## src/rtl/sm2201_isa_io_controller.sv

```systemverilog
// rtl/sm2201_isa_io_controller.sv - ISA 8-bit I/O cycle decoder with wait states and byte-pair packing
module sm2201_isa_io_controller #(
  parameter logic [9:0] BASE_ADDR   = 10'h110,
  parameter int         WAIT_STATES = 2
) (
  input  logic        isa_clk,
  input  logic        isa_reset,
  input  logic [9:0]  isa_addr,
  input  logic        isa_aen,
  input  logic        isa_ior,
  input  logic        isa_iow,
  input  logic [7:0]  isa_data_in,
  output logic [7:0]  isa_data_out,
  output logic        isa_data_oe,
  output logic        isa_chrdy,
  output logic        reg_sel,
  output logic        reg_wr_stb,
  output logic [15:0] reg_wdata,
  output logic        reg_rd_stb,
  input  logic [15:0] reg_rdata,
  output logic        busy
);

  typedef enum logic [2:0] {
    ST_IDLE,
    ST_WAIT,
    ST_ACCESS,
    ST_LATCH,
    ST_HOLD
  } state_t;

  localparam logic [3:0] WAIT_LAST = 4'(WAIT_STATES - 1);

  state_t      state;
  state_t      state_nxt;
  logic        ior_q;
  logic        iow_q;
  logic        ior_qd;
  logic        iow_qd;
  logic [3:0]  wait_cnt;
  logic [1:0]  offset;
  logic        dir_rd;
  logic [7:0]  wr_byte;
  logic [7:0]  hold_data;
  logic [7:0]  hold_cmd;
  logic [15:0] rd_latch;
  logic [7:0]  data_out_r;
  logic [15:0] wdata_r;

  logic        strobe_fall;
  logic        decode_hit;
  logic        cycle_start;
  logic        strobe_released;
  logic [7:0]  hold_lo;
  logic        wr_commit;

  // A start is a falling edge of either sampled strobe, in the window, not DMA, and not both strobes low.
  assign strobe_fall = (ior_qd & ~ior_q) | (iow_qd & ~iow_q);
  assign decode_hit  = ~isa_aen && (isa_addr[9:2] == BASE_ADDR[9:2]) && (ior_q | iow_q);
  assign cycle_start = strobe_fall & decode_hit;

  // Abort looks at the strobe being sampled at this edge, so a release in the last WAIT cycle still aborts.
  assign strobe_released = dir_rd ? isa_ior : isa_iow;

  assign hold_lo   = offset[1] ? hold_cmd : hold_data;
  assign wr_commit = (state == ST_ACCESS) && !dir_rd && offset[0];

  // Strobe synchronisers and FSM state register.
  always_ff @(posedge isa_clk or negedge isa_reset) begin
    if (!isa_reset) begin
      ior_q  <= 1'b1;
      iow_q  <= 1'b1;
      ior_qd <= 1'b1;
      iow_qd <= 1'b1;
      state  <= ST_IDLE;
    end else begin
      ior_q  <= isa_ior;
      iow_q  <= isa_iow;
      ior_qd <= ior_q;
      iow_qd <= iow_q;
      state  <= state_nxt;
    end
  end

  // Next-state decode for the ISA cycle sequence.
  always_comb begin
    state_nxt = state;
    case (state)
      ST_IDLE: begin
        if (cycle_start) begin
          state_nxt = (WAIT_STATES == 0) ? ST_ACCESS : ST_WAIT;
        end
      end
      ST_WAIT: begin
        if (strobe_released) begin
          state_nxt = ST_IDLE;
        end else if (wait_cnt == WAIT_LAST) begin
          state_nxt = ST_ACCESS;
        end
      end
      ST_ACCESS: state_nxt = ST_LATCH;
      ST_LATCH:  state_nxt = ST_HOLD;
      ST_HOLD: begin
        if (ior_q && iow_q) begin
          state_nxt = ST_IDLE;
        end
      end
      default:   state_nxt = ST_IDLE;
    endcase
  end

  // Capture the cycle parameters on start and count wait states.
  always_ff @(posedge isa_clk or negedge isa_reset) begin
    if (!isa_reset) begin
      offset   <= 2'b00;
      dir_rd   <= 1'b0;
      wr_byte  <= 8'h00;
      wait_cnt <= 4'h0;
    end else begin
      if (state == ST_IDLE && cycle_start) begin
        offset <= isa_addr[1:0];
        dir_rd <= ~ior_q;
        if (ior_q) begin
          wr_byte <= isa_data_in;
        end
      end
      if (state == ST_WAIT) begin
        wait_cnt <= wait_cnt + 4'd1;
      end else begin
        wait_cnt <= 4'h0;
      end
    end
  end

  // Write path: low bytes go to the per-register holding byte, high bytes commit the word.
  always_ff @(posedge isa_clk or negedge isa_reset) begin
    if (!isa_reset) begin
      hold_data <= 8'h00;
      hold_cmd  <= 8'h00;
      wdata_r   <= 16'h0000;
    end else if (state == ST_ACCESS && !dir_rd) begin
      if (!offset[0]) begin
        if (offset[1]) begin
          hold_cmd <= wr_byte;
        end else begin
          hold_data <= wr_byte;
        end
      end else begin
        wdata_r <= {wr_byte, hold_lo};
      end
    end
  end

  // Read path: low-byte reads capture the whole word, high-byte reads return the latched upper half.
  always_ff @(posedge isa_clk or negedge isa_reset) begin
    if (!isa_reset) begin
      rd_latch   <= 16'h0000;
      data_out_r <= 8'h00;
    end else if (state == ST_LATCH && dir_rd) begin
      if (!offset[0]) begin
        rd_latch <= reg_rdata;
      end
      data_out_r <= offset[0] ? rd_latch[15:8] : reg_rdata[7:0];
    end
  end

  // The committed word is presented during the strobe cycle and held afterwards.
  assign reg_wdata    = wr_commit ? {wr_byte, hold_lo} : wdata_r;
  assign reg_wr_stb   = wr_commit;
  assign reg_rd_stb   = (state == ST_ACCESS) && dir_rd && !offset[0];
  assign reg_sel      = ((state == ST_ACCESS) || (state == ST_LATCH)) ? offset[1] : 1'b0;
  assign isa_chrdy    = !((state == ST_WAIT) || (state == ST_ACCESS) || (state == ST_LATCH));
  assign isa_data_oe  = (state == ST_HOLD) && dir_rd;
  assign isa_data_out = data_out_r;
  assign busy         = (state != ST_IDLE);

endmodule

```

## config.mk

```make
export PLATFORM = asap7
export DESIGN_NAME = sm2201_isa_io_controller
export DESIGN_NICKNAME = d
export VERILOG_FILES = /design/src/rtl/sm2201_isa_io_controller.sv
export SDC_FILE = /design/constraint.sdc
export NUM_CORES = 1
export LEC_CHECK = 0
export BUFFER_PORTS_ARGS = -buffer_cell BUFx2_ASAP7_75t_R
export CAP_MARGIN = 20
export CORE_AREA = 1 1 12.3 12.5
export CORNER = BC
export CTS_BUF_LIST = BUFx8_ASAP7_75t_R
export DETAILED_ROUTE_END_ITERATION = 7
export DIE_AREA = 0 0 13.3 13.5
export HOLD_SLACK_MARGIN = 2.0
export SLEW_MARGIN = 20
export SYNTH_ARGS = -nofsm -noshare
export SYNTH_HDL_FRONTEND = slang
export SYNTH_SLANG_ARGS = --single-unit
```

## constraint.sdc

```tcl
# times in ps, capacitances in fF
create_clock -name isa_clk -period 380 [get_ports isa_clk]
set_input_delay 95 -clock isa_clk [delete_from_list [all_inputs] [get_ports isa_clk]]
set_output_delay 95 -clock isa_clk [all_outputs]
set_load 1 [all_outputs]
```

==> qor.yml, run 1 <==
worstPathArrival_ps: 239
dr.pass1.iters: 4
cts.path.max_buffers: 2
die_h_um: 13.5
ys.flop_type: "DFFASRHQNx1"
gp_congestion: 0.525
synthDistinctLibCells: 33
grt_setup_unrepaired: "no"
vias: 3340
rr_worst_depth: 4
nets: 502
r2r-end: "hold_data[2]"
initial_core_util_pct: 39.2
track_usage_pct: 6.50
grt-ovfl-total: 0
synthAdderAreaFrac_pct: 0
ys_ff_latch: 70
rrSetupSlack_ps: 159
reg2reg_from: "offset[1]"
drv_slew: 0
worstPathCellList: "NAND3x1 > OR3x1 > BUFx3 > NAND2x1 > OA21x2 > BUFx2"
grt_pass1_vias: 3147
dp.cells: 536
setup_slack_ps: 46.3
die_x_um: 13.3
max_cap_viol_count: 0
synthArstFlopShare_pct: 100
worstHoldPathType: "reg2reg"
ctsResizeCount: 0
ios: 69
dp_hpwl_um: 665
io_buffers: 68
wirelength_um: 907
synth_compound_area_share_pct: 18.2
min_from: "wdata_r[15]"
post_drt_via_cell_ratio: 6.05
ys_seq_area_share_pct: 53.1
synth-simple-area-share_pct: 18.9
fin_crit_ps: 334
synth_cells: 334
max_clock_freq_ghz: 3.00
worstHoldPathCells: 2
tightest_slew_ps: 115
crit_slowest_cell: "DFFASRHQNx1"
dieArea_um2: 180
root_buffer: "BUFx8"
antenna-diode-count: 0
syn_area_um2: 50.0
hold_violations: 0
drt_iter0_drc: 127
crit_fanout: 24
ys.warnings.count: 1
outcome: "complete, no violations"
mostFrequentLayoutCells: "DFFASRHQNx1 (70), TIEHIx1 (70), BUFx2 (68)"
final_util_pct: 47.6
path_class: "reg2out"
max-vdd-ir-drop_mv: 7.22
leakagePower_uw: 0.0285
grt_pass1_wl_mm: 1.48
post-route-period-util_pct: 87.8
max_stage_delay_ps: 66
synthXorXnorAreaFrac_pct: 0.642
core-area_um2: 127
grt_max_degree: 25
power_density_nw_per_um2: 11500
cts_setup_buffers: 0
cp-start-kind: "flip-flop"
fill_cells: 713
numCtsBuffers: 9
setup_tns_ps: 0
setup_violations: 0
min_to: "wdata_r[15]"
clk_pin_slew_ps: 12
cp.required_ps: 285
final_cell_count_no_fill: 552
syn_area_per_cell_um2: 0.150
clk-insertion-delay-late_ps: 41
ant_nets: 0
slew_headroom_pct: 64.0
route.detailed.wl_per_inst_um: 1.64
place_ws_ps: 91.5
cts_tree: "built"
h-tree-depth: 3
area_delta_synth_final_pct: 21.4
cts.sinks: 70
synth_comb_area_leader: "simple AND/OR/NAND/NOR gates"
finClkSkew_ps: 2.59
end_kind: "output port"
drive_gt1_share_pct: 33.5
cts_hold_buf: 0
drc: 0
rows: 42
-- how the worst max path moves through the flow --
stage / to / from / depth (start not counted) / slack, ps
CTS: reg_wdata[8] / state[0] / 6 / 46
global route: reg_wdata[13] / state[0] / 6 / 36
finish: reg_wdata[14] / state[0] / 6 / 46
floorplan: reg_wdata[12] / state[2] / 7 / 123
global placement: reg_wdata[12] / state[0] / 6 / 94
detailed placement: reg_wdata[14] / state[0] / 6 / 92
-- state kept, by name, indices dropped and copies added (netlist names) --
| register | flops |
|---|---|
| hold_cmd | 8 |
| iow_qd | 1 |
| wait_cnt | 4 |
| hold_data | 8 |
| wr_byte | 8 |
| dir_rd | 1 |
| iow_q | 1 |
| ior_q | 1 |
| rd_latch | 8 |
| offset | 2 |
| state | 3 |
| isa_data_out | 8 |
| ior_qd | 1 |
| wdata_r | 16 |
-- layer usage --
metal / global-route usage (%) / wire length [µm]
M6: 0 / 0
M5: 2.79 / 45
M3: 11.5 / 400
M2: 15.0 / 384
M7: 0 / 0
M4: 3.02 / 78
-- final cells by class --
cell class / count / area (µm²) / share of cell area [%]
Clock buffer: 9 / 1.57 / 2.60
Clock inverter: 7 / 0.496 / 0.818
Inverter: 53 / 2.36 / 3.90
Multi-Input combinational cell: 187 / 18.9 / 31.1
Sequential cell: 70 / 26.5 / 43.8
Tap cell: 84 / 2.45 / 4.04
Tie cell: 70 / 3.06 / 5.05
Timing Repair Buffer: 72 / 5.31 / 8.75
-- power breakdown --
group / internal, µW / switching (µW)
Combinational: 104 / 80.7
Clock: 115 / 108
Sequential: 249 / 43.0
-- synthesized netlist by cell type (3+ instances only) --
cell / count / area share, %
BUFx2: 8 / 1.2
BUFx3: 10 / 1.8
AND3x1: 5 / 0.88
OR4x1: 5 / 1.0
AND2x2: 4 / 0.70
AO21x1: 17 / 3.0
NAND2x1: 53 / 9.3
OA21x2: 47 / 9.6
OR5x1: 10 / 2.3
OR3x1: 5 / 0.88
AND5x1: 3 / 0.70
NOR2x1: 9 / 1.6
DFFASRHQNx1: 70 / 53
INVx1: 51 / 4.5
BUFx6f: 4 / 1.2
OA211x2: 9 / 2.1
-- stage by stage --
step | power (µW) | area, µm² | hold WS [ps]
floorplan | 437 | 53.0 | 45.6
global placement | 481 | 58.6 | 46.0
detailed placement | 482 | 58.6 | 45.5
CTS | 706 | 60.6 | 45.8
global route | 729 | 60.6 | 46.5
finish | 700 | 60.6 | 45.8
-- logic make-up after synthesis --
kind of cell,Yosys count
DFF,70
xor gates and xnor gates,2
other,1
buffers and inverters,76
and+or+nand+nor,100
AOI/OAI and AO/OA,85
-- worst max-delay path, delay by kind of cell, from the launching register on --
kind | cells | cell delay (ps)
compound gates | 1 | 15
flops | 1 | 66
simple gates | 3 | 62
buf+inv | 2 | 48
Power figures use the tool's default switching activity.
==> run 2, diff against run 1 <==
==> constraint.sdc (replaced) <==
# times in ps, capacitances in fF
create_clock -name isa_clk -period 350 [get_ports isa_clk]
set_input_delay 87.5 -clock isa_clk [delete_from_list [all_inputs] [get_ports isa_clk]]
set_output_delay 87.5 -clock isa_clk [all_outputs]
set_load 1 [all_outputs]
==> qor.yml, run 2 (synthesis results as in run 1) <==
cp_top_family: "flip-flops"  # unchanged
ios: 69  # unchanged
initial_core_util_pct: 39.2  # unchanged
rr_worst_depth: 4  # unchanged
worstPathArrival_ps: 238  # was 239 ps
worstPathCellList: "NAND3x1 > OR3x1 > BUFx3 > NAND2x1 > OA21x2 > BUFx2"  # unchanged
worstHoldPathType: "reg2reg"  # unchanged
cts_hold_buf: 0  # unchanged
final_util_pct: 47.5  # was 47.6%
clk-insertion-delay-late_ps: 40  # was 41 ps
cts_tree: "built"  # unchanged
dp_hpwl_um: 650  # was 665 µm
max_clock_freq_ghz: 3.07
grt_pass1_wl_mm: 1.48  # about the same
cts.sinks: 70  # unchanged
reg2reg_from: "offset[1]"  # unchanged
io_buffers: 68  # unchanged
grt_setup_unrepaired: "no"  # unchanged
drc: 0  # unchanged
drt_iter0_drc: 80  # was 127
dr.pass1.iters: 3  # was 4
min_from: "wdata_r[11]"  # was wdata_r[15]
leakagePower_uw: 0.0284  # was 0.0285 µW
crit_fanout: 24  # unchanged
ctsResizeCount: 0  # unchanged
dieArea_um2: 180  # unchanged
worstHoldPathCells: 2  # unchanged
post_drt_via_cell_ratio: 5.93  # was 6.05
core-area_um2: 127  # unchanged
max_cap_viol_count: 0  # unchanged
cts.path.max_buffers: 2  # unchanged
place_ws_ps: 68.9  # was 91.5 ps
rrSetupSlack_ps: 128  # was 159 ps
path_class: "reg2out"  # unchanged
setup_violations: 0  # unchanged
rows: 42  # unchanged
die_h_um: 13.5  # unchanged
cp-start-kind: "flip-flop"  # unchanged
track_usage_pct: 6.52  # was 6.50%
m3_length_um: 410  # was 400 µm
root_buffer: "BUFx8"  # unchanged
hold_violations: 0  # unchanged
gp_congestion: 0.537  # was 0.525
h-tree-depth: 3  # unchanged
area_delta_synth_final_pct: 21.2  # was 21.4%
numCtsBuffers: 9  # unchanged
r2r-end: "hold_data[6]"  # was hold_data[2]
regMostFlops: "wdata_r"  # unchanged
vias: 3267  # was 3340
drive_gt1_share_pct: 33.4  # was 33.5%
crit_buf_inv: 2  # unchanged
power_density_nw_per_um2: 12600  # was 11500 nW/µm²
antenna-diode-count: 0  # unchanged
route.layer.m2.wl_um: 369  # was 384 µm
wirelength_um: 899  # was 907 µm
setup_tns_ps: 0  # unchanged
finClkSkew_ps: 2.36  # was 2.59 ps
die_x_um: 13.3  # unchanged
cp.required_ps: 263  # was 285 ps
routed.top_layer: "M5"  # unchanged
setup_slack_ps: 24.0  # was 46.3 ps
outcome: "complete, no violations"  # unchanged
max-vdd-ir-drop_mv: 9.66  # was 7.22 mV
post-route-period-util_pct: 93.1
tightest_slew_ps: 147  # was 115 ps
cts_setup_buffers: 0  # unchanged
end_kind: "output port"  # unchanged
slew_headroom_pct: 54.2  # was 64.0%
drv_slew: 0  # unchanged
wl_m4_um: 79  # was 78 µm
grt_max_degree: 59  # was 25
ant_nets: 0  # unchanged
min_to: "wdata_r[11]"  # was wdata_r[15]
mostFrequentLayoutCells: "DFFASRHQNx1 (70), TIEHIx1 (70), BUFx2 (68)"  # unchanged
route.detailed.wl_per_inst_um: 1.63  # was 1.64 µm
clk_pin_slew_ps: 12  # about the same
crit_slowest_cell: "DFFASRHQNx1"  # unchanged
fin_crit_ps: 326
grt-ovfl-total: 0  # unchanged
nets: 501  # was 502
grt_pass1_vias: 3136  # was 3147
max_stage_delay_ps: 67  # was 66 ps
largest_reg_flops: 16  # unchanged
==> run 2: changes by cell type in the layout (fill, tap and decap cells not counted) <==
cell   before  now
BUFx3       4    3
==> run 2: worst min-delay path, delay by kind of cell (launching register included) <==
family / cells / cell delay (ps)
flops: 1 / 39
simple gates: 1 / 7
compound gates: 1 / 12
==> run 2: worst max-delay path by stage <==
stage	startpoint	end	slack, ps	cells after the start
6_report	dir_rd	reg_wdata[14]	24	6
5_1_grt	dir_rd	reg_wdata[12]	12	6
4_1_cts	dir_rd	reg_wdata[14]	23	6
3_5_place_dp	dir_rd	reg_wdata[13]	69	6
3_3_place_gp	dir_rd	reg_wdata[13]	71	6
2_1_floorplan	state[2]	reg_wdata[12]	101	7
==> run 2: per-stage QoR <==
stage	instance area [µm²]	hold WS [ps]	total power (µW)	instances
final	60.6	45.9	760	551
after global routing	60.6	44.8	790	551
after CTS	60.6	45.4	766	551
after detailed placement	58.5	45.5	523	535
after global placement	58.5	46.1	522	535
after floorplan	53.0	45.6	475	403
==> run 2: routing by layer <==
| layer | track usage, % | vias up |
|---|---|---|
| M7 | 0 | - |
| M6 | 0 | 0 |
| M5 | 2.67 | 0 |
| M4 | 3.11 | 45 |
| M3 | 12.0 | 163 |
| M2 | 14.5 | 1779 |
| M1 | - | 1280 |
==> run 2: power by group <==
part           internal, µW  total (µW)  switching [µW]
Sequential              270         317            46.4
Clock                   125         243             118
Combinational           112         201            88.0
Total                   508         760             252
==> run 2: layout make-up <==
type	instances	area [µm²]
tap	84	2.45
fill	688	66.8
inverter	53	2.36
multi-input combinational	187	18.9
timing repair buffer	71	5.22
clock inverter	7	0.496
clock buffer	9	1.57
sequential	70	26.5
tie	70	3.06
==> run 3, diff against run 2 <==
--- a/config.mk
+++ b/config.mk
@@ -13,6 +13,7 @@
 export DETAILED_ROUTE_END_ITERATION = 7
 export DIE_AREA = 0 0 13.3 13.5
 export HOLD_SLACK_MARGIN = 2.0
+export RECOVER_POWER = 100
 export SLEW_MARGIN = 20
 export SYNTH_ARGS = -nofsm -noshare
 export SYNTH_HDL_FRONTEND = slang
==> qor.yml, run 3 (synthesis results as in run 1) <==
worstPathCellList: "NAND3x1 > OR3x1 > INVx1 > OA211x2 > AO21x1 > BUFx2"  # was NAND3x1 > OR3x1 > BUFx3 > NAND2x1 > OA21x2 > BUFx2
setup_violations: 0  # unchanged
p_int_uw: 508  # about the same
wirelength_um: 900  # was 899 µm
rows: 42  # unchanged
cts.sinks: 70  # unchanged
path_class: "reg2out"  # unchanged
drc: 0  # unchanged
max-vdd-ir-drop_mv: 9.66  # about the same
p_sw_uw: 252  # about the same
die_h_um: 13.5  # unchanged
dp_hpwl_um: 650  # unchanged
outcome: "complete, no violations"  # unchanged
post-route-period-util_pct: 94.4  # was 93.1%
power_density_nw_per_um2: 12600  # about the same
io_buffers: 68  # unchanged
clk-insertion-delay-late_ps: 40  # about the same
slew_headroom_pct: 37.0  # was 54.2%
grt_setup_unrepaired: "no"  # unchanged
ctsResizeCount: 0  # unchanged
numCtsBuffers: 9  # unchanged
crit_buf_inv: 2  # unchanged
cts_setup_buffers: 0  # unchanged
finClkSkew_ps: 2.31  # was 2.36 ps
antenna-diode-count: 0  # unchanged
post_drt_via_cell_ratio: 5.94  # was 5.93
grt_max_degree: 59  # unchanged
initial_core_util_pct: 39.2  # unchanged
cp_top_family: "flip-flops"  # unchanged
nets: 501  # unchanged
h-tree-depth: 3  # unchanged
pwr-share-seq_pct: 41.7  # about the same
swShare_pct: 33.2  # about the same
cts.path.max_buffers: 2  # unchanged
dieArea_um2: 180  # unchanged
hold_violations: 0  # unchanged
power_frac_clock_pct: 32.0  # about the same
track_usage_pct: 6.52  # unchanged
max_stage_delay_ps: 66  # was 67 ps
grt_pass1_wl_mm: 1.48  # unchanged
crit_fanout: 9  # was 24
die_x_um: 13.3  # unchanged
ios: 69  # unchanged
drt_iter0_drc: 80  # unchanged
final_cell_count_no_fill: 551  # unchanged
max_cap_viol_count: 0  # unchanged
dr.pass1.iters: 3  # unchanged
drv_slew: 0  # unchanged
hold_ws_ps: 45.9  # about the same
mostFrequentLayoutCells: "DFFASRHQNx1 (70), TIEHIx1 (70), BUFx2 (70)"  # was DFFASRHQNx1 (70), TIEHIx1 (70), BUFx2 (68)
route.detailed.wl_per_inst_um: 1.63  # about the same
dpl_cell_area_um2: 58.5  # unchanged
core-area_um2: 127  # unchanged
drive_gt1_share_pct: 33.0  # was 33.4%
fin_crit_ps: 330  # was 326 ps
end_kind: "output port"  # unchanged
leakagePower_uw: 0.0283  # was 0.0284 µW
cts_tree: "built"  # unchanged
crit_slowest_cell: "DFFASRHQNx1"  # unchanged
stdcell_area_um2: 60.5  # was 60.6 µm²
largest_reg_flops: 16  # unchanged
tightest_slew_ps: 202  # was 147 ps
regMostFlops: "wdata_r"  # unchanged
ant_nets: 0  # unchanged
max_clock_freq_ghz: 3.03  # was 3.07 GHz
gp_congestion: 0.537  # unchanged
cp-start-kind: "flip-flop"  # unchanged
vias: 3271  # was 3267
grt-ovfl-total: 0  # unchanged
cts_hold_buf: 0  # unchanged
root_buffer: "BUFx8"  # unchanged
cp.required_ps: 263  # about the same
area_delta_synth_final_pct: 21.1  # was 21.2%
worstHoldPathType: "reg2reg"  # unchanged
worstPathArrival_ps: 243  # was 238 ps
grt_pass1_vias: 3136  # unchanged
fill_cells: 691  # was 688
setup_tns_ps: 0  # unchanged
final_util_pct: 47.5  # about the same
clk_pin_slew_ps: 12  # about the same
pwr-share-comb_pct: 26.3  # was 26.4%
dp.cells: 535  # unchanged
-- run 3: cell type report --
type	count	area [µm²]	area share, %
multi-input combinational	187	18.9	31.2
sequential	70	26.5	43.9
clock inverter	7	0.496	0.820
tap	84	2.45	4.05
tie	70	3.06	5.06
timing repair buffer	71	5.19	8.58
inverter	53	2.32	3.83
clock buffer	9	1.57	2.60
-- run 3: worst paths after layout --
| check | cells past startpoint | endpoint | from | slack (ps) |
|---|---|---|---|---|
| worst max register to register | 5 | rd_latch[14] | offset[0] | 120 |
| worst min register to register | 2 | wdata_r[11] | wdata_r[11] | 46 |
| min in group asynchronous | 1 | wdata_r[11] | isa_reset | 51 |
| worst max-delay path | 6 | reg_wdata[7] | state[0] | 20 |
| max in group asynchronous | 2 | isa_data_out[4] | isa_reset | 186 |
| worst min-delay path | 2 | wdata_r[11] | wdata_r[11] | 46 |
-- run 3: through the flow --
| step | setup WS [ps] | total power (µW) |
|---|---|---|
| final | 19.6 | 760 |
| after global routing | 9.73 | 790 |
| after CTS | 23.3 | 766 |
| after detailed placement | 68.9 | 523 |
| after global placement | 71.3 | 522 |
| after floorplan | 101 | 475 |
-- run 3: worst reg2reg max path, delay by kind of cell (launching register included) --
family / cells / stage delay (ps)
buf+inv: 2 / 60
flops: 1 / 42
simple gates: 2 / 95
compound gates: 1 / 18
-- run 3: metal layers --
metal | vias up | GRT usage, % | wire length (µm)
M1 | 1280 | - | -
M6 | 0 | 0 | 0
M5 | 0 | 2.67 | 40
M2 | 1781 | 14.5 | 369
M7 | - | 0 | 0
M3 | 165 | 12.0 | 410
M4 | 45 | 3.11 | 79
-- run 3: power by group through the flow --
| stage | clock (µW) | combinational (µW) | sequential [µW] |
|---|---|---|---|
| 3_3_place_gp | 0 | 201 | 321 |
| 5_1_grt | 256 | 213 | 321 |
| 2_1_floorplan | 0 | 166 | 308 |
| 3_5_place_dp | 0 | 201 | 322 |
| 4_1_cts | 247 | 202 | 318 |
| 6_report | 243 | 200 | 317 |
